File: config.mk
export PLATFORM = ihp-sg13g2
export DESIGN_NAME = ram_io_sequencer_flat
export DESIGN_NICKNAME = d
export VERILOG_FILES = /design/src/rtl/ram_io_pkg.sv /design/src/rtl/ram_io_sequencer_if.sv /design/src/rtl/ram_io_sequencer_byte_lane_aligner.sv /design/src/rtl/ram_io_sequencer.sv /design/src/flat_wrapper.sv
export SDC_FILE = /design/constraint.sdc
export NUM_CORES = 1
export LEC_CHECK = 0
export ABC_AREA = 0
export BUFFER_PORTS_ARGS = -buffer_cell sg13g2_buf_4
export CORE_AREA = 25 25 177 293
export DETAILED_ROUTE_END_ITERATION = 10
export DIE_AREA = 0 0 202 318
export GPL_ROUTABILITY_DRIVEN = 0
export SYNTH_ARGS = -nofsm -noshare
export SYNTH_HDL_FRONTEND = slang
export SYNTH_SLANG_ARGS = --single-unit
File: constraint.sdc
create_clock -name clk -period 1.2 [get_ports clk]
set_input_delay 0 -clock clk [delete_from_list [all_inputs] [get_ports clk]]
set_output_delay 0 -clock clk [all_outputs]
set_load 0.01 [all_outputs]
File: src/rtl/ram_io_pkg.sv
// Shared encodings for the RAM I/O sequencer: access sizes, FSM states, lane masks.
// Latency: none (types and constants only).
// Backpressure: n/a.
package ram_io_pkg;

    localparam int DATA_W = 32;

    typedef enum logic [1:0] {
        SIZE_BYTE = 2'd0,
        SIZE_HALF = 2'd1,
        SIZE_WORD = 2'd2,
        SIZE_RSVD = 2'd3
    } size_e;

    typedef enum logic [1:0] {
        IDLE    = 2'd0,
        ACCESS1 = 2'd1,
        ACCESS2 = 2'd2,
        RESP    = 2'd3
    } state_e;

    localparam logic [3:0] MASK_BYTE = 4'b0001;
    localparam logic [3:0] MASK_HALF = 4'b0011;
    localparam logic [3:0] MASK_WORD = 4'b1111;
    localparam logic [3:0] MASK_NONE = 4'b0000;

    // Unshifted lane mask for an access size; reserved size touches no lanes.
    function automatic logic [3:0] size_mask(input size_e size);
        case (size)
            SIZE_BYTE: return MASK_BYTE;
            SIZE_HALF: return MASK_HALF;
            SIZE_WORD: return MASK_WORD;
            default:   return MASK_NONE;
        endcase
    endfunction

endpackage

File: src/rtl/ram_io_sequencer_if.sv
// CPU-side request/response bundle of the RAM I/O sequencer.
// Latency: none (wires only).
// Backpressure: req_valid/req_ready handshake; rsp_valid is a one-shot pulse with no ready.
interface ram_io_sequencer_if
    import ram_io_pkg::*;
#(
    parameter int ADDR_W = 18
);
    logic              req_valid;
    logic              req_ready;
    logic              req_write;
    logic [1:0]        req_size;
    logic              req_signed;
    logic [ADDR_W-1:0] req_address;
    logic [DATA_W-1:0] req_data;
    logic              rsp_valid;
    logic [DATA_W-1:0] rsp_data;

    modport master (
        output req_valid, req_write, req_size, req_signed, req_address, req_data,
        input  req_ready, rsp_valid, rsp_data
    );

    modport slave (
        input  req_valid, req_write, req_size, req_signed, req_address, req_data,
        output req_ready, rsp_valid, rsp_data
    );
endinterface

File: src/rtl/ram_io_sequencer_byte_lane_aligner.sv
// Maps (size, lane offset, phase) to RAM byte enables and lane-shifted store data.
// Latency: purely combinational.
// Backpressure: none; evaluated every cycle from the latched request.
module byte_lane_aligner
    import ram_io_pkg::*;
(
    input  size_e       size,
    input  logic [1:0]  off,
    input  logic        phase,
    input  logic [31:0] data,
    output logic [3:0]  enables,
    output logic [31:0] store_data,
    output logic        span
);
    logic [7:0]  mask_wide;
    logic [63:0] data_wide;

    // Shift mask and data across a two-word window; the upper half is what spills into word+1.
    always_comb begin
        mask_wide  = {4'b0000, size_mask(size)} << off;
        data_wide  = {32'd0, data} << {off, 3'b000};
        span       = |mask_wide[7:4];
        enables    = phase ? mask_wide[7:4]   : mask_wide[3:0];
        store_data = phase ? data_wide[63:32] : data_wide[31:0];
    end
endmodule

File: src/rtl/ram_io_sequencer.sv
// Turns byte-addressed CPU loads/stores into word RAM accesses, splitting word-crossing ones in two.
// Latency: rsp_valid in the 2nd cycle after accept (3rd when the access spans two words).
// Backpressure: req_ready only in IDLE; one request in flight, nothing queued.
module ram_io_sequencer
    import ram_io_pkg::*;
#(
    parameter int RAM_ADDRESS_BITWIDTH = 16,
    parameter int DATA_BITWIDTH        = 32,
    parameter int COLUMN_BITWIDTH      = 8
) (
    input  logic                                      clk,
    input  logic                                      rst,
    ram_io_sequencer_if.slave                         bus,
    output logic [RAM_ADDRESS_BITWIDTH-1:0]           ram_address,
    output logic [DATA_BITWIDTH/COLUMN_BITWIDTH-1:0]  ram_write_enable,
    output logic [DATA_BITWIDTH-1:0]                  ram_data_in,
    input  logic [DATA_BITWIDTH-1:0]                  ram_data_out
);
    if (DATA_BITWIDTH != 32 || COLUMN_BITWIDTH != 8) begin : g_param_check
        $error("ram_io_sequencer: DATA_BITWIDTH must be 32 and COLUMN_BITWIDTH must be 8");
    end

    localparam int AW = RAM_ADDRESS_BITWIDTH;

    state_e      state;
    state_e      state_next;
    logic        accept;
    logic        ready_c;
    logic        rsp_valid_c;
    logic        in_access;
    logic        phase;

    logic        lat_write;
    size_e       lat_size;
    logic        lat_signed;
    logic [1:0]  lat_off;
    logic [31:0] lat_data;

    logic [31:0] hold;
    logic [31:0] rsp_data_q;
    logic [63:0] load_shift;
    logic [31:0] load_word;

    logic [3:0]  lane_en;
    logic [31:0] lane_data;
    logic        span;

    byte_lane_aligner u_aligner (
        .size       (lat_size),
        .off        (lat_off),
        .phase      (phase),
        .data       (lat_data),
        .enables    (lane_en),
        .store_data (lane_data),
        .span       (span)
    );

    // Next state and per-state strobes; reserved size walks the FSM without touching the RAM.
    always_comb begin
        state_next  = state;
        ready_c     = 1'b0;
        rsp_valid_c = 1'b0;
        in_access   = 1'b0;
        phase       = 1'b0;
        case (state)
            IDLE: begin
                ready_c = 1'b1;
                if (bus.req_valid) state_next = ACCESS1;
            end
            ACCESS1: begin
                in_access  = (lat_size != SIZE_RSVD);
                state_next = span ? ACCESS2 : RESP;
            end
            ACCESS2: begin
                in_access  = 1'b1;
                phase      = 1'b1;
                state_next = RESP;
            end
            RESP: begin
                rsp_valid_c = 1'b1;
                state_next  = IDLE;
            end
            default: state_next = IDLE;
        endcase
    end

    assign accept = (state == IDLE) && bus.req_valid;

    // State register.
    always_ff @(posedge clk) begin
        if (rst) state <= IDLE;
        else     state <= state_next;
    end

    // Capture the whole request at accept so later input wiggles are ignored.
    always_ff @(posedge clk) begin
        if (rst) begin
            lat_write  <= 1'b0;
            lat_size   <= SIZE_BYTE;
            lat_signed <= 1'b0;
            lat_off    <= 2'd0;
            lat_data   <= 32'd0;
        end else if (accept) begin
            lat_write  <= bus.req_write;
            lat_size   <= size_e'(bus.req_size);
            lat_signed <= bus.req_signed;
            lat_off    <= bus.req_address[1:0];
            lat_data   <= bus.req_data;
        end
    end

    // Word address is registered so it is already stable during each ACCESS cycle; wraps at the top.
    always_ff @(posedge clk) begin
        if (rst) begin
            ram_address <= '0;
        end else if (accept && size_e'(bus.req_size) != SIZE_RSVD) begin
            ram_address <= bus.req_address[AW+1:2];
        end else if (state == ACCESS1 && span) begin
            ram_address <= ram_address + {{(AW-1){1'b0}}, 1'b1};
        end
    end

    // Write strobes and data only while an access phase of a store is active.
    always_comb begin
        ram_write_enable = '0;
        ram_data_in      = '0;
        if (in_access && lat_write) begin
            ram_write_enable = lane_en;
            ram_data_in      = lane_data;
        end
    end

    // Upper half: read word moved down to lane 0; lower half: read word moved up past the first part.
    always_comb begin
        load_shift = {ram_data_out, 32'd0} >> {lat_off, 3'b000};
        load_word  = (state == ACCESS2) ? (hold | load_shift[31:0]) : load_shift[63:32];
    end

    // Holding register keeps the first-word bytes of a spanning load.
    always_ff @(posedge clk) begin
        if (rst)                  hold <= 32'd0;
        else if (state == ACCESS1) hold <= load_shift[63:32];
    end

    function automatic logic [31:0] extend_load(input size_e size, input logic sgn,
                                                input logic [31:0] w);
        case (size)
            SIZE_BYTE: return {{24{sgn & w[7]}}, w[7:0]};
            SIZE_HALF: return {{16{sgn & w[15]}}, w[15:0]};
            SIZE_WORD: return w;
            default:   return 32'd0;
        endcase
    endfunction

    // Response data is loaded only on entry to RESP so it stays put until the next response.
    always_ff @(posedge clk) begin
        if (rst) begin
            rsp_data_q <= 32'd0;
        end else if (state_next == RESP && state != RESP) begin
            rsp_data_q <= lat_write ? 32'd0 : extend_load(lat_size, lat_signed, load_word);
        end
    end

    assign bus.req_ready = ready_c;
    assign bus.rsp_valid = rsp_valid_c;
    assign bus.rsp_data  = rsp_data_q;

endmodule
File: src/flat_wrapper.sv
// flat-port wrapper written by rule: the top's interface ports become plain ports
module ram_io_sequencer_flat import ram_io_pkg::*;
#(
    parameter int RAM_ADDRESS_BITWIDTH = 16,
    parameter int DATA_BITWIDTH        = 32,
    parameter int COLUMN_BITWIDTH      = 8
)
  (clk, rst, ram_address, ram_write_enable, ram_data_in, ram_data_out, bus_req_valid, bus_req_write, bus_req_size, bus_req_signed, bus_req_address, bus_req_data, bus_req_ready, bus_rsp_valid, bus_rsp_data);
  ram_io_sequencer_if bus_i ();
  input  logic clk;
  input  logic rst;
  output logic [RAM_ADDRESS_BITWIDTH-1:0] ram_address;
  output logic [DATA_BITWIDTH/COLUMN_BITWIDTH-1:0] ram_write_enable;
  output logic [DATA_BITWIDTH-1:0] ram_data_in;
  input  logic [DATA_BITWIDTH-1:0] ram_data_out;
  input wire logic [$bits(bus_i.req_valid)-1:0] bus_req_valid;
  input wire logic [$bits(bus_i.req_write)-1:0] bus_req_write;
  input wire logic [$bits(bus_i.req_size)-1:0] bus_req_size;
  input wire logic [$bits(bus_i.req_signed)-1:0] bus_req_signed;
  input wire logic [$bits(bus_i.req_address)-1:0] bus_req_address;
  input wire logic [$bits(bus_i.req_data)-1:0] bus_req_data;
  output wire logic [$bits(bus_i.req_ready)-1:0] bus_req_ready;
  output wire logic [$bits(bus_i.rsp_valid)-1:0] bus_rsp_valid;
  output wire logic [$bits(bus_i.rsp_data)-1:0] bus_rsp_data;
  assign bus_i.req_valid = bus_req_valid;
  assign bus_i.req_write = bus_req_write;
  assign bus_i.req_size = bus_req_size;
  assign bus_i.req_signed = bus_req_signed;
  assign bus_i.req_address = bus_req_address;
  assign bus_i.req_data = bus_req_data;
  assign bus_req_ready = bus_i.req_ready;
  assign bus_rsp_valid = bus_i.rsp_valid;
  assign bus_rsp_data = bus_i.rsp_data;
  ram_io_sequencer #(.RAM_ADDRESS_BITWIDTH(RAM_ADDRESS_BITWIDTH), .DATA_BITWIDTH(DATA_BITWIDTH), .COLUMN_BITWIDTH(COLUMN_BITWIDTH)) u_core (.clk(clk), .rst(rst), .bus(bus_i), .ram_address(ram_address), .ram_write_enable(ram_write_enable), .ram_data_in(ram_data_in), .ram_data_out(ram_data_out));
endmodule
# Yosys cells after proc, flatten, opt, wreduce, memory -nomap -nowiden
# Index checks and enable logic that the tools add are counted.
dict set report word_totals {
  reg_bits 120
  in_bits 89
  output_inout_bits 86
  elab_cells 51
}
dict set report classes {
  n_addsub 1
  n_eq_ne 9
  shifts 3
  muxes 17
  n_bitwise 3
  reduce_logical 9
}
# operator n
set op_table {}
lappend op_table {{$mux 32} 4}
lappend op_table {{$pmux 32 s3} 1}
lappend op_table {{$shl 32x5->64} 1}
lappend op_table {{$shr 64x5->64} 1}
lappend op_table {{$mux 16} 2}
lappend op_table {{$or 32x32->32} 1}
lappend op_table {{$add 16x1->16 const B} 1}
lappend op_table {{$pmux 4 s3} 1}
lappend op_table {{$eq 2x2->1 const B} 4}
lappend op_table {{$mux 4} 2}
lappend op_table {{$pmux 2 s4} 1}
lappend op_table {{$shl 4x2->8} 1}
lappend op_table {{$ne 2x2->1 const B} 3}
lappend op_table {{$logic_and 1x1->1} 5}
lappend op_table {{$eq 2x1->1 const B} 2}
lappend op_table {{$logic_not 2->1} 2}
lappend op_table {{$mux 1} 4}
lappend op_table {{$reduce_or 4->1} 1}
lappend op_table {{$and 1x1->1} 2}
lappend op_table {{$mux 2} 1}
lappend op_table {{$pmux 1 s2} 1}
lappend op_table {{$reduce_bool 2->1} 1}

# Logic depth before layout (Yosys ltp)
# Gate-level depths: netlist (run 1).
dict set report logic_depth {
  word_depth 8
  mapped_depth 10
  mapped_depth_nobuf 5
}

# Modules after synthesis
# Synthesis (run 1) repeated with hierarchy kept, for this count alone.
dict set report unflattened {
  hier_cells 915
  area_unflattened_um2 13438.5
}
# module n_inst cells_per_inst area_per_inst_um2 seq_area_each_um2
set modules_own_cells {}
lappend modules_own_cells {ram_io_sequencer 1 740 11686.6 5878.7}
lappend modules_own_cells {byte_lane_aligner 1 175 1752.0 0.0}

# Least setup slack after synthesis (run 1)
# Ideal clock, no wire load.
dict set report synth_path {
  path_type {register to register}
  from {reg u_core.lat_off[0]}
  to {reg u_core.rsp_data_q[23] (netlist: u_core.bus.rsp_data[23])}
  setup_time_ps 125
  arrival_time_ps 1149
  t_required_ps 1075
  setup_slack_ps -73
  path_stages_with_launch 10
  path_buffers 4
  period_less_slack_ps 1273
  path_cell_list {dfrbpq_1 -> buf_16 -> mux4_1 -> mux2_1 -> and3_2 -> buf_8 -> o21ai_1 -> buf_4 -> buf_16 -> nand3_1}
}
dict set report synth_via {
  elab_chain_len 6
  word_cells_on_any_way 13
  cone_classes {1 x eq/ne; 2 x shift; 5 x mux; 3 x bitwise; 2 x reduce/logical}
}
# item line
set synth_lines {}
lappend synth_lines {{start, declared} ram_io_sequencer.sv:36} ;# logic [1:0] lat_off;
lappend synth_lines {{start signal, assigned} ram_io_sequencer.sv:107} ;# lat_off <= bus.req_address[1:0];
lappend synth_lines {{$shr 64x5->64 or $shl 4x2->8 (tied branches)} {ram_io_sequencer.sv:135, ram_io_sequencer_byte_lane_aligner.sv:20}}
lappend synth_lines {{$or 32x32->32 or $reduce_or 4->1 (tied branches)} {ram_io_sequencer.sv:136, ram_io_sequencer_byte_lane_aligner.sv:22}}
lappend synth_lines {{$mux 32 or $mux 1 (tied branches)} {ram_io_sequencer.sv:136, ram_io_sequencer.sv:72}}
lappend synth_lines {{$and 1x1->1, or another cell as far along} ram_io_sequencer.sv:149} ;# SIZE_HALF: return {{16{sgn & w[15]}}, w[15:0]};
lappend synth_lines {{$pmux 32 s3 or $eq 2x2->1 (tied branches)} {ram_io_sequencer.sv:147, ram_io_sequencer.sv:159}}
lappend synth_lines {{$mux 32 or $logic_and 1x1->1 (tied branches)} {ram_io_sequencer.sv:160, ram_io_sequencer.sv:159}}
lappend synth_lines {{end signal, assigned} ram_io_sequencer.sv:160} ;# rsp_data_q <= lat_write ? 32'd0 : extend_load(lat_size, lat_signed, load_word);
lappend synth_lines {{end, declared} ram_io_sequencer.sv:40} ;# logic [31:0] rsp_data_q;
# Parallel ways exist; a longest one is shown, timed or not.
# A chain may end at the register's enable or synchronous reset.

# Worst setup path in the final report (run 1)
dict set report layout_path {
  from {reg u_core.lat_off[0]}
  to {out ram_data_in[19]}
}
dict set report layout_via {
  elab_chain_len 3
}
# item line
set layout_lines {}
lappend layout_lines {{$shl 32x5->64} ram_io_sequencer_byte_lane_aligner.sv:21} ;# data_wide = {32'd0, data} << {off, 3'b000};
lappend layout_lines {{$mux 32} ram_io_sequencer_byte_lane_aligner.sv:24} ;# store_data = phase ? data_wide[63:32] : data_wide[31:0];
lappend layout_lines {{$mux 32} ram_io_sequencer.sv:127} ;# if (in_access && lat_write) begin
lappend layout_lines {{end, declared} flat_wrapper.sv:14} ;# output logic [DATA_BITWIDTH-1:0] ram_data_in;
# Every way passes these cells.

==> summary.txt, run 1 <==
Routed Antenna Nets: 0
Worst hold slack: 0.05744 ns
FF+latch area: 5890 µm²
Max-cap violation count: 0
Gr busiest metal: Metal2
Pwr per Cell Area: 658.9 nW/µm²
Total power: 14.90 mW
R2R cell count: 9
Setup WS pre-CTS: -0.2320 ns
Clock Skew: 0.006560 ns
First-pass GRT wire length: 63150 µm
Antenna Cells: 0
DIE AREA: 64240 µm²
Mapped Cells: 940
DR WL/cell: 27.73 µm
H-tree levels: 5
Slew margin rel.: 0.9025
Post-route cell area: 22620 µm²
First-pass DRT Iterations: 4
Synth Cell Area: 13870 µm²
Arr. time, crit path: 1.46 ns
Failing checks: fanout limit, setup timing
Startpoint Class: flop
Share of cells above drive strength 1: 0.2822
Clock sinks: 120
Vias in the first global route: 8781
Clock root buffer: buf_8
Final setup fails: 83
Reg-to-reg setup timing slack: -0.20 ns
Main synth FF type: dfrbpq_1
Area grow syn2layout: 63.05%
R2R Path Start: u_core.lat_off[0]$_SDFFE_PP0P_
CTS tree: built
Via total after detailed routing: 8752
Outcome: finished, violations left
Die height: 318 µm
CTS buffer count: 49
Period utilization: 1.214
Part of the Yosys area used for sequential elements: 0.4238
Crit path kind: reg -> out
Cell area after placement: 18080 µm²
Gr usage total: 0.08552
Min cycle time layout: 1.456 ns
Worst VDD drop: 36430 µV
Ports: 175
Final HPWL DP: 32510 µm
Crit path capture: ram_data_in[19]
Layout Nets: 1613
Pin count of the biggest net entering global routing: 17
Antenna violations before repair: 0
Remaining DRCs: 0
Clock latency at the later pin of the worst-skew pair: 0.37 ns
Clock Tree Buf Depth: 3
Fill cell count: 2166
Die width: 202 µm
Core area: 40010 µm²
Initial Utilization: 0.3468
Final WL: 42460 µm
Grt Metal2 use: 0.2312
Hold Path Class: in -> reg
# Taps: 0
Flop and latch count out of synthesis: 120
Crit path max fanout: 8
Crit end category: primary output
Final Hold Fails: 0
Syn_area_per_cell: 14.76 µm²
Drt via density: 5.717
Worst endpoint required time: 1.20 ns
Worst R2R End: u_core.bus.rsp_data[29]$_SDFFE_PP0P_
Max-fanout violation count: 1
Clock Pin Slew Worst Setup and Hold Paths: 0.03 ns
Final TNS setup: -12.98 ns
Crit path launch: u_core.lat_off[0]$_SDFFE_PP0P_
Metal3 GRT Util: 0.1191
Row count: 70
Post-synth cell types: 33
Fin. max-slew vios: 0
RSZ-0062 raised after global routing: true
Initial drt markers: 640
Metal4 Use GR: 0.004450
Slew @ Worst Pin: 0.2444 ns
Yosys warns: 1
Leakage power: 1292 nW
Fmax: 0.6867 GHz
Multi-input logic area: 7196 µm²
PortBufs: 174
PnR worst setup slack: -0.2562 ns
Total grt overflow: 0
## cell families after synthesis
kind of cell	count (synthesis)	share of synthesized area
muxes	57	0.07600
AOI/OAI and AO/OA	226	0.1645
DFF	120	0.4238
other	1	0.0005232
and+or+nand+nor	420	0.2515
xor gates and xnor gates	2	0.002093
buffers and inverters	114	0.08149
## power by group
part	total, mW	switching, mW	internal, mW
registers	6.13	0.193	5.94
logic	3.11	1.49	1.61
clock network	5.67	1.69	3.98
total	14.9	3.38	11.5
## synth_stat cells (10+ instances only)
cell type / instances / area share
a21oi_1: 87 / 0.057
a221oi_1: 20 / 0.021
a22oi_1: 52 / 0.041
and2_1: 23 / 0.015
buf_1: 45 / 0.024
buf_2: 26 / 0.017
buf_8: 10 / 0.017
dfrbpq_1: 120 / 0.42
inv_1: 23 / 0.0090
mux2_1: 56 / 0.073
nand2_1: 184 / 0.096
nand3_1: 69 / 0.045
nor2_1: 66 / 0.035
nor3_1: 26 / 0.017
o21ai_1: 59 / 0.039
or2_1: 12 / 0.0078
or4_1: 11 / 0.012
## worst min-delay path by stage
stage / start / endpoint / slack (ns) / cells after the start
after floorplan: bus_req_address[9] / u_core.ram_address[7]$_SDFFE_PP0P_ / 0.1 / 2
after global placement: bus_req_address[9] / u_core.ram_address[7]$_SDFFE_PP0P_ / 0.16 / 3
after detailed placement: bus_req_address[9] / u_core.ram_address[7]$_SDFFE_PP0P_ / 0.17 / 3
after CTS: ram_data_out[17] / u_core.hold[17]$_SDFFE_PP0P_ / 0.03 / 5
after global routing: ram_data_out[17] / u_core.hold[17]$_SDFFE_PP0P_ / 0.06 / 5
final: ram_data_out[17] / u_core.hold[17]$_SDFFE_PP0P_ / 0.06 / 5
## state kept, by name (all words and copies together), names as in the netlist
name and cells:
u_core.ram_address 16, u_core.lat_signed 1, u_core.state 2, u_core.hold 32
u_core.lat_data 32, u_core.bus.rsp_data 32, u_core.lat_off 2, u_core.lat_write 1
u_core.lat_size 2
## worst max-delay path: stages, from the launching register on
cell	delay, ns
dfrbpq_2	0.22
buf_8	0.09
buf_16	0.07
buf_16	0.06
buf_16	0.07
mux2_1	0.17
a22oi_1	0.12
or2_1	0.13
a21oi_2	0.08
buf_8	0.08
## layout by cell type (no fill, tap or decap), drive strengths merged, types with 12 or more instances in the layout
master       instances
a21oi               88
a221oi              20
a22oi               52
and2                23
buf                479
dfrbpq             120
dlygate4sd3         76
inv                 31
mux2                56
nand2              184
nand3               69
nor2                70
nor3                26
o21ai               59
or2                 12
tiehi              120
## routing by layer
layer	share of wire	vias up	wire, µm
Metal1	-	4444	-
Metal4	0.050	4	2143
Metal3	0.39	302	16750
Metal5	0.00026	-	11
Metal2	0.55	4002	23560
## cell type report
cell class                 count  area share
clock buffer                  50     0.06682
inverter                      23    0.005615
tie                          120     0.03850
timing repair buffer         505      0.3087
multi-input combinational    705      0.3181
clock inverter                 8    0.001925
sequential                   120      0.2604
## through the flow
stage / std cells / utilization
6_report: 1531 / 0.5654
5_1_grt: 1531 / 0.5654
4_1_cts: 1518 / 0.5473
3_5_place_dp: 1355 / 0.4520
3_3_place_gp: 1354 / 0.4518
2_1_floorplan: 1059 / -
## what timing repair did
item | CTS | global route
pin swaps | 42 | 82
setup buffers | 33 | 20
endpoints found under the hold margin | 82 | 0
gates resized for setup | 137 | 94
setup endpoints to repair | 100 | 147
hold buffers | 76 | 0
(Power assumes the default switching activity.)
==> inputs of run 2 (changes only) <==
--- a/config.mk
+++ b/config.mk
@@ -7,10 +7,11 @@
 export LEC_CHECK = 0
 export ABC_AREA = 0
 export BUFFER_PORTS_ARGS = -buffer_cell sg13g2_buf_4
-export CORE_AREA = 25 25 177 293
+export CORE_AREA = 25 25 175 289
 export DETAILED_ROUTE_END_ITERATION = 10
-export DIE_AREA = 0 0 202 318
+export DIE_AREA = 0 0 200 314
 export GPL_ROUTABILITY_DRIVEN = 0
 export SYNTH_ARGS = -nofsm -noshare
 export SYNTH_HDL_FRONTEND = slang
+export SYNTH_HIERARCHICAL = 1
 export SYNTH_SLANG_ARGS = --single-unit
==> run 2 against run 1 <==
The run still ends with fanout limit, setup timing unresolved. Clock skew hardly changed. Count of clock-buffer cells in the layout stayed put. Die area is 2.2% lower. Non-clock buffer count is 46 lower. Sequential share of layout area is 0.11 points higher. Via count is 3.6% lower. Combinational power is 5% higher. Worst setup slack worse by 0.055 ns. Global-route usage is 0.18 points higher. Clock power is 0.7% lower. Design area is 0.46% lower. Largest power group unchanged.
==> summary.txt, run 2 <==
Outcome: finished, violations left
Failing checks: fanout limit, setup timing
Syn_area_per_cell: 14.69 µm² (-0.47%)
Area grow syn2layout: 67.52%
HP Start: ram_data_out[18]
Synth Cell Area: 13440 µm² (-3.1%)
Ports: 175 (unchanged)
Hold Path Class: in -> reg
Fin. max-slew vios: 0 (unchanged)
Fmax: 0.6617 GHz (-3.6%)
CTS tree: built
Fill cell count: 2085 (-3.7%)
Arr. time, crit path: 1.77 ns (+0.31 ns)
Core area: 38940 µm² (-2.7%)
Via total after detailed routing: 8434 (-3.6%)
Layout Nets: 1555 (-3.6%)
Flop and latch count out of synthesis: 120 (unchanged)
PortBufs: 174 (unchanged)
Max-fanout violation count: 1 (unchanged)
Share of cells above drive strength 1: 0.2967 (+0.01450)
Slowest-stage cell, CP: dfrbpq_2
Initial Utilization: 0.3452 (-0.001541)
Crit path launch: u_core/lat_size[1]$_SDFFE_PP0P_
Top cells by area, synth: dfrbpq_1, nand2_1, a21oi_1
CP top delay family: simple AND/OR/NAND/NOR gates
Routed Antenna Nets: 0 (unchanged)
Total grt overflow: 0 (unchanged)
Final core utilization: 0.5783 (+0.01292)
Antenna violations before repair: 0 (unchanged)
Most frequent cells in the layout: buf_4, nand2_1, tiehi
# Taps: 0 (unchanged)
Clock latency at the later pin of the worst-skew pair: 0.37 ns (about the same)
Dominant cell type by area after synthesis: dfrbpq_1
Final HPWL DP: 32150 µm (-1.1%)
Most frequent cell after synthesis: nand2_1
Die width: 200 µm (-0.99%)
Total power: 15.04 mW (+0.94%)
Worst hold slack: 0.03329 ns (-0.02415 ns)
Post-synth cell types: 34 (+3.0%)
Final Hold Fails: 0 (unchanged)
Worst path bufs/invs: 4 (-1)
First-pass DRT Iterations: 5 (+1)
Vias in the first global route: 8162 (-7.0%)
Clock root buffer: buf_8
Crit path kind: reg -> reg
DR WL/cell: 27.98 µm (+0.90%)
Leakage power: 1251 nW (-3.2%)
Clock Pin Slew Worst Setup and Hold Paths: 0.03 ns (about the same)
Max-cap violation count: 0 (unchanged)
R2R Path Start: u_core/lat_size[1]$_SDFFE_PP0P_
Row count: 69 (-1.4%)
Yosys top cell area share: 0.4374 (+0.01364)
Crit end category: flop
Clock Tree Buf Depth: 3 (unchanged)
Antenna Cells: 0 (unchanged)
Clock Skew: 0.006884 ns (+0.0003243 ns)
H-tree levels: 5 (unchanged)
Die height: 314 µm (-1.3%)
Part of the Yosys area used for sequential elements: 0.4374 (+0.01364)
Critical path's most frequent cell: o21ai_1
Synth cell count leaders: nand2_1, dfrbpq_1, a21oi_1
Commonest non-fill, non-tap cell in the layout: buf_4
DIE AREA: 62800 µm² (-2.2%)
Period utilization: 1.259 (+0.04581)
Slew margin rel.: 0.9029 (about the same)
Worst VDD drop: 12070 µV (-67%)
RSZ-0062 raised after global routing: true
Initial drt markers: 620 (-3.1%)
CTS buffer count: 49 (unchanged)
Pwr per Cell Area: 668.1 nW/µm² (+1.4%)
Mapped Cells: 915 (-2.7%)
Clock sinks: 120 (unchanged)
Worst endpoint required time: 1.45 ns (+0.25 ns)
Pin count of the biggest net entering global routing: 17 (unchanged)
Remaining DRCs: 0 (unchanged)
Startpoint Class: flop
PnR worst setup slack: -0.3112 ns (-0.05498 ns)
Main synth FF type: dfrbpq_1
Final WL: 41220 µm (-2.9%)
Critical path's largest stage delay: 0.20 ns (-0.02 ns)
Drt via density: 5.726 (+0.16%)
Slew @ Worst Pin: 0.2434 ns (-0.001044 ns)
Critical path, cell by cell: nor2b_2 -> buf_2 -> nand2_2 -> o21ai_1 -> buf_8 -> nand4_1 -> nor4_2 -> buf_4 -> buf_1 -> and3_1 -> o21ai_1 -> nor2b_1
First-pass GRT wire length: 60440 µm (-4.3%)
Crit path max fanout: 6 (-2)
Min cycle time layout: 1.511 ns (+0.05498 ns)
Yosys warns: 5 (+4)
Final setup fails: 86 (+3.6%)
Gr usage total: 0.08729 (+0.001768)
-- run 2: per-layer routing --
metal	routed length, µm	GRT usage
Metal5	2	0
Metal4	3408	0.01311
Metal3	15230	0.1117
Metal2	22580	0.2390
-- run 2: final timing paths --
kind / endpoint / cells past startpoint / slack (ns)
setup / recovery: u_core/ram_address[14]$_SDFFE_PP0P_ / 12 / -0.31
setup reg to reg: u_core/ram_address[14]$_SDFFE_PP0P_ / 12 / -0.31
hold reg to reg: u_core/bus.rsp_data[14]$_SDFFE_PP0P_ / 2 / 0.30
hold / removal: u_core/hold[18]$_SDFFE_PP0P_ / 5 / 0.03
-- run 2: logic make-up (layout without fill, tap and decap cells) --
kind of cell,count (synthesis),in the layout,synth area share
DFF,120,120,0.4374
and+or+nand+nor,401,401,0.2472
other,1,120,0.0005401
buffers and inverters,90,529,0.06278
muxes,43,43,0.05806
xor gates and xnor gates,12,12,0.01296
AOI/OAI and AO/OA,248,248,0.1810
-- run 2: worst min-delay path, stage by stage --
cell,delay [ns]
buf_4,0.06
mux2_1,0.14
buf_1,0.07
a22oi_1,0.06
nor2_1,0.04
-- run 2: per-stage QoR --
step / std cells / area, µm² / worst slack (ns) / setup TNS (ns)
3_5_place_dp: 1302 / 17800 / -0.2475 / -11.01
3_3_place_gp: 1302 / 17800 / -0.2563 / -10.02
2_1_floorplan: 1034 / 14470 / -0.3539 / -8.264
6_report: 1473 / 22520 / -0.3112 / -14.75
4_1_cts: 1474 / 22230 / -0.2406 / -13.09
5_1_grt: 1473 / 22520 / -0.3666 / -22.19
-- run 2: power breakdown --
part / internal, mW / total (mW) / switching (mW)
registers: 5.95 / 6.16 / 0.208
clock network: 3.97 / 5.63 / 1.65
logic: 1.72 / 3.26 / 1.53
total: 11.6 / 15.0 / 3.40
-- run 2: timing repair --
item / CTS / global route
hold buffers: 73 / 0
cloned: 0 / 0
pin swaps: 73 / 53
hold endpoints to repair: 88 / 0
setup endpoints to repair: 91 / 153
resized for setup: 203 / 50
setup buffers: 44 / 6
-- run 2: final cells by class --
cell class              count  area (µm²)  share of cell area
clock buffers              50        1511             0.06712
tie cells                 120       870.9             0.03868
multi-input cells         704        7082              0.3145
inverters                  12       72.58            0.003223
flip-flops and latches    120        5888              0.2615
clock inverters             8       43.55            0.001934
repair buffers            459        7049              0.3131
==> inputs of run 3 (changes only) <==
--- a/config.mk
+++ b/config.mk
@@ -7,9 +7,9 @@
 export LEC_CHECK = 0
 export ABC_AREA = 0
 export BUFFER_PORTS_ARGS = -buffer_cell sg13g2_buf_4
-export CORE_AREA = 25 25 175 289
+export CORE_AREA = 20 20 170 284
 export DETAILED_ROUTE_END_ITERATION = 10
-export DIE_AREA = 0 0 200 314
+export DIE_AREA = 0 0 190 304
 export GPL_ROUTABILITY_DRIVEN = 0
 export SYNTH_ARGS = -nofsm -noshare
 export SYNTH_HDL_FRONTEND = slang
==> run 3 against run 2 <==
The run still ends with fanout limit, setup timing unresolved. Design area fell by 0.23%. Register-to-register slack improved by 0.03 ns. Clock skew fell by 0.0013 ns. Clock power fell by 0.9%. Critical path type unchanged. Global-route usage rose by 0.093 points.
==> summary.txt, run 3 (synthesis gave the netlist of run 2 again) <==
Final HPWL DP: 30770 µm (-4.3%)
Final Hold Fails: 0 (unchanged)
Most frequent cells in the layout: buf_4, nand2_1, buf_1
Fill cell count: 2022 (-3.0%)
# Taps: 0 (unchanged)
Crit path max fanout: 7 (+1)
Max-fanout violation count: 1 (unchanged)
Row count: 69 (unchanged)
Ports: 175 (unchanged)
Remaining DRCs: 0 (unchanged)
Fmax: 0.6773 GHz (+2.3%)
Crit path kind: reg -> reg
Clock Pin Slew Worst Setup and Hold Paths: 0.02 ns (about the same)
Outcome: finished, violations left
Initial drt markers: 488 (-21%)
Slew @ Worst Pin: 0.3140 ns (+0.07059 ns)
RSZ-0062 raised after global routing: true
PortBufs: 174 (unchanged)
Clock root buffer: buf_8
Die height: 304 µm (-3.2%)
Vias in the first global route: 8205 (+0.53%)
Leakage power: 1272 nW (+1.7%)
CTS buffer count: 49 (unchanged)
Via total after detailed routing: 8411 (-0.27%)
Cell area after placement: 17930 µm² (+0.69%)
Initial Utilization: 0.3441 (-0.001106)
Gr usage total: 0.08822 (+0.0009344)
Pwr per Cell Area: 664.4 nW/µm² (-0.57%)
Antenna violations before repair: 0 (unchanged)
Worst VDD drop: 17010 µV (+41%)
Worst endpoint required time: 1.45 ns (about the same)
Final setup fails: 87 (+1.2%)
Startpoint Class: flop
Min cycle time layout: 1.477 ns (-0.03469 ns)
Pin count of the biggest net entering global routing: 17 (unchanged)
Hold Path Class: in -> reg
Clock Skew: 0.005539 ns (-0.001345 ns)
Worst hold slack: 0.03428 ns (+0.0009924 ns)
First-pass DRT Iterations: 5 (unchanged)
Antenna Cells: 0 (unchanged)
PnR worst setup slack: -0.2765 ns (+0.03469 ns)
Routed Antenna Nets: 0 (unchanged)
Post-route cell area: 22470 µm² (-0.23%)
DIE AREA: 57760 µm² (-8.0%)
Crit end category: flop
Arr. time, crit path: 1.72 ns (-0.05 ns)
Total grt overflow: 0 (unchanged)
Clock Tree Buf Depth: 3 (unchanged)
Clock sinks: 120 (unchanged)
Commonest non-fill, non-tap cell in the layout: buf_4
Final WL: 39460 µm (-4.3%)
Die width: 190 µm (-5.0%)
Slew margin rel.: 0.8748 (-0.02815)
Failing checks: fanout limit, setup timing
CTS tree: built
Layout Nets: 1569 (+0.90%)
Setup WS pre-CTS: -0.2976 ns (-0.05013 ns)
DR WL/cell: 26.56 µm (-5.1%)
Area grow syn2layout: 67.14%
Share of cells above drive strength 1: 0.2692 (-0.02749)
Drt via density: 5.660 (-1.1%)
Core area: 39060 µm² (+0.32%)
Period utilization: 1.230 (-0.02890)
Fin. max-slew vios: 0 (unchanged)
First-pass GRT wire length: 58180 µm (-3.7%)
Clock latency at the later pin of the worst-skew pair: 0.37 ns (about the same)
H-tree levels: 5 (unchanged)
Max-cap violation count: 0 (unchanged)
## run 3: cell count changes in the layout (fill, tap and decap cells not counted), moves of 6 or more
cell     before  now
nor2_1       40   47
nor3_2       14    8
nand2_1     132  151
nor3_1       15   21
buf_1       107  123
nor2_2       13    6
nand2_2      38   19
buf_8       111  100
## run 3: final cells by class
type,instances,area [µm²],share of cell area
clock inverter,8,43.55,0.001938
clock buffer,49,1504,0.06695
inverter,12,78.02,0.003473
timing repair buffer,473,7134,0.3176
sequential,120,5890,0.2622
tie,120,870.9,0.03877
multi-input combinational,704,6946,0.3092
## run 3: power by group
part           switching (mW)  internal [mW]
registers               0.203           5.95
clock network            1.62           3.96
logic                    1.50           1.69
total                    3.32           11.6
## run 3: final timing paths
check / startpoint / end / slack (ns) / depth (start not counted)
worst max register to register: u_core/lat_size[1]$_SDFFE_PP0P_ / u_core/ram_address[14]$_SDFFE_PP0P_ / -0.28 / 11
worst min-delay path: ram_data_out[7] / u_core/bus.rsp_data[15]$_SDFFE_PP0P_ / 0.03 / 6
worst min register to register: u_core/hold[23]$_SDFFE_PP0P_ / u_core/hold[23]$_SDFFE_PP0P_ / 0.30 / 2
worst max-delay path: u_core/lat_size[1]$_SDFFE_PP0P_ / u_core/ram_address[14]$_SDFFE_PP0P_ / -0.28 / 11
## run 3: stage by stage
step	instances	setup TNS (ns)	utilization	total power [mW]
floorplan	1034	-8.264	-	7.572
CTS	1460	-15.53	0.5524	14.72
global route	1486	-21.33	0.5752	15.46
detailed placement	1311	-13.70	0.4589	8.686
finish	1486	-14.34	0.5752	14.93
global placement	1311	-11.71	0.4589	8.648
## run 3: what timing repair did
item                                    CTS  global route
setup buffers                            21            27
pin swaps                                53            55
gates cloned                              0             0
endpoints found under the setup margin   97           104
hold buffers                             72             0
gates resized for setup                 110            92
endpoints found under the hold margin    82             0
## run 3: worst max-delay path, cell delays in order, from the launching register on
cell,delay (ns)
dfrbpq_2,0.19
nor2b_2,0.13
a21oi_2,0.05
o21ai_1,0.15
buf_8,0.12
nand4_1,0.11
nor4_2,0.12
buf_4,0.15
buf_1,0.08
a21oi_2,0.05
o21ai_1,0.10
nor2b_1,0.10
## run 3: per-layer routing
metal,vias up,routed length (µm),part of all wire,track usage
Metal1,4295,-,-,-
Metal2,3806,21960,0.56,0.2456
Metal3,306,14910,0.38,0.1161
Metal4,4,2570,0.065,0.006416
Metal5,-,23,0.00058,0
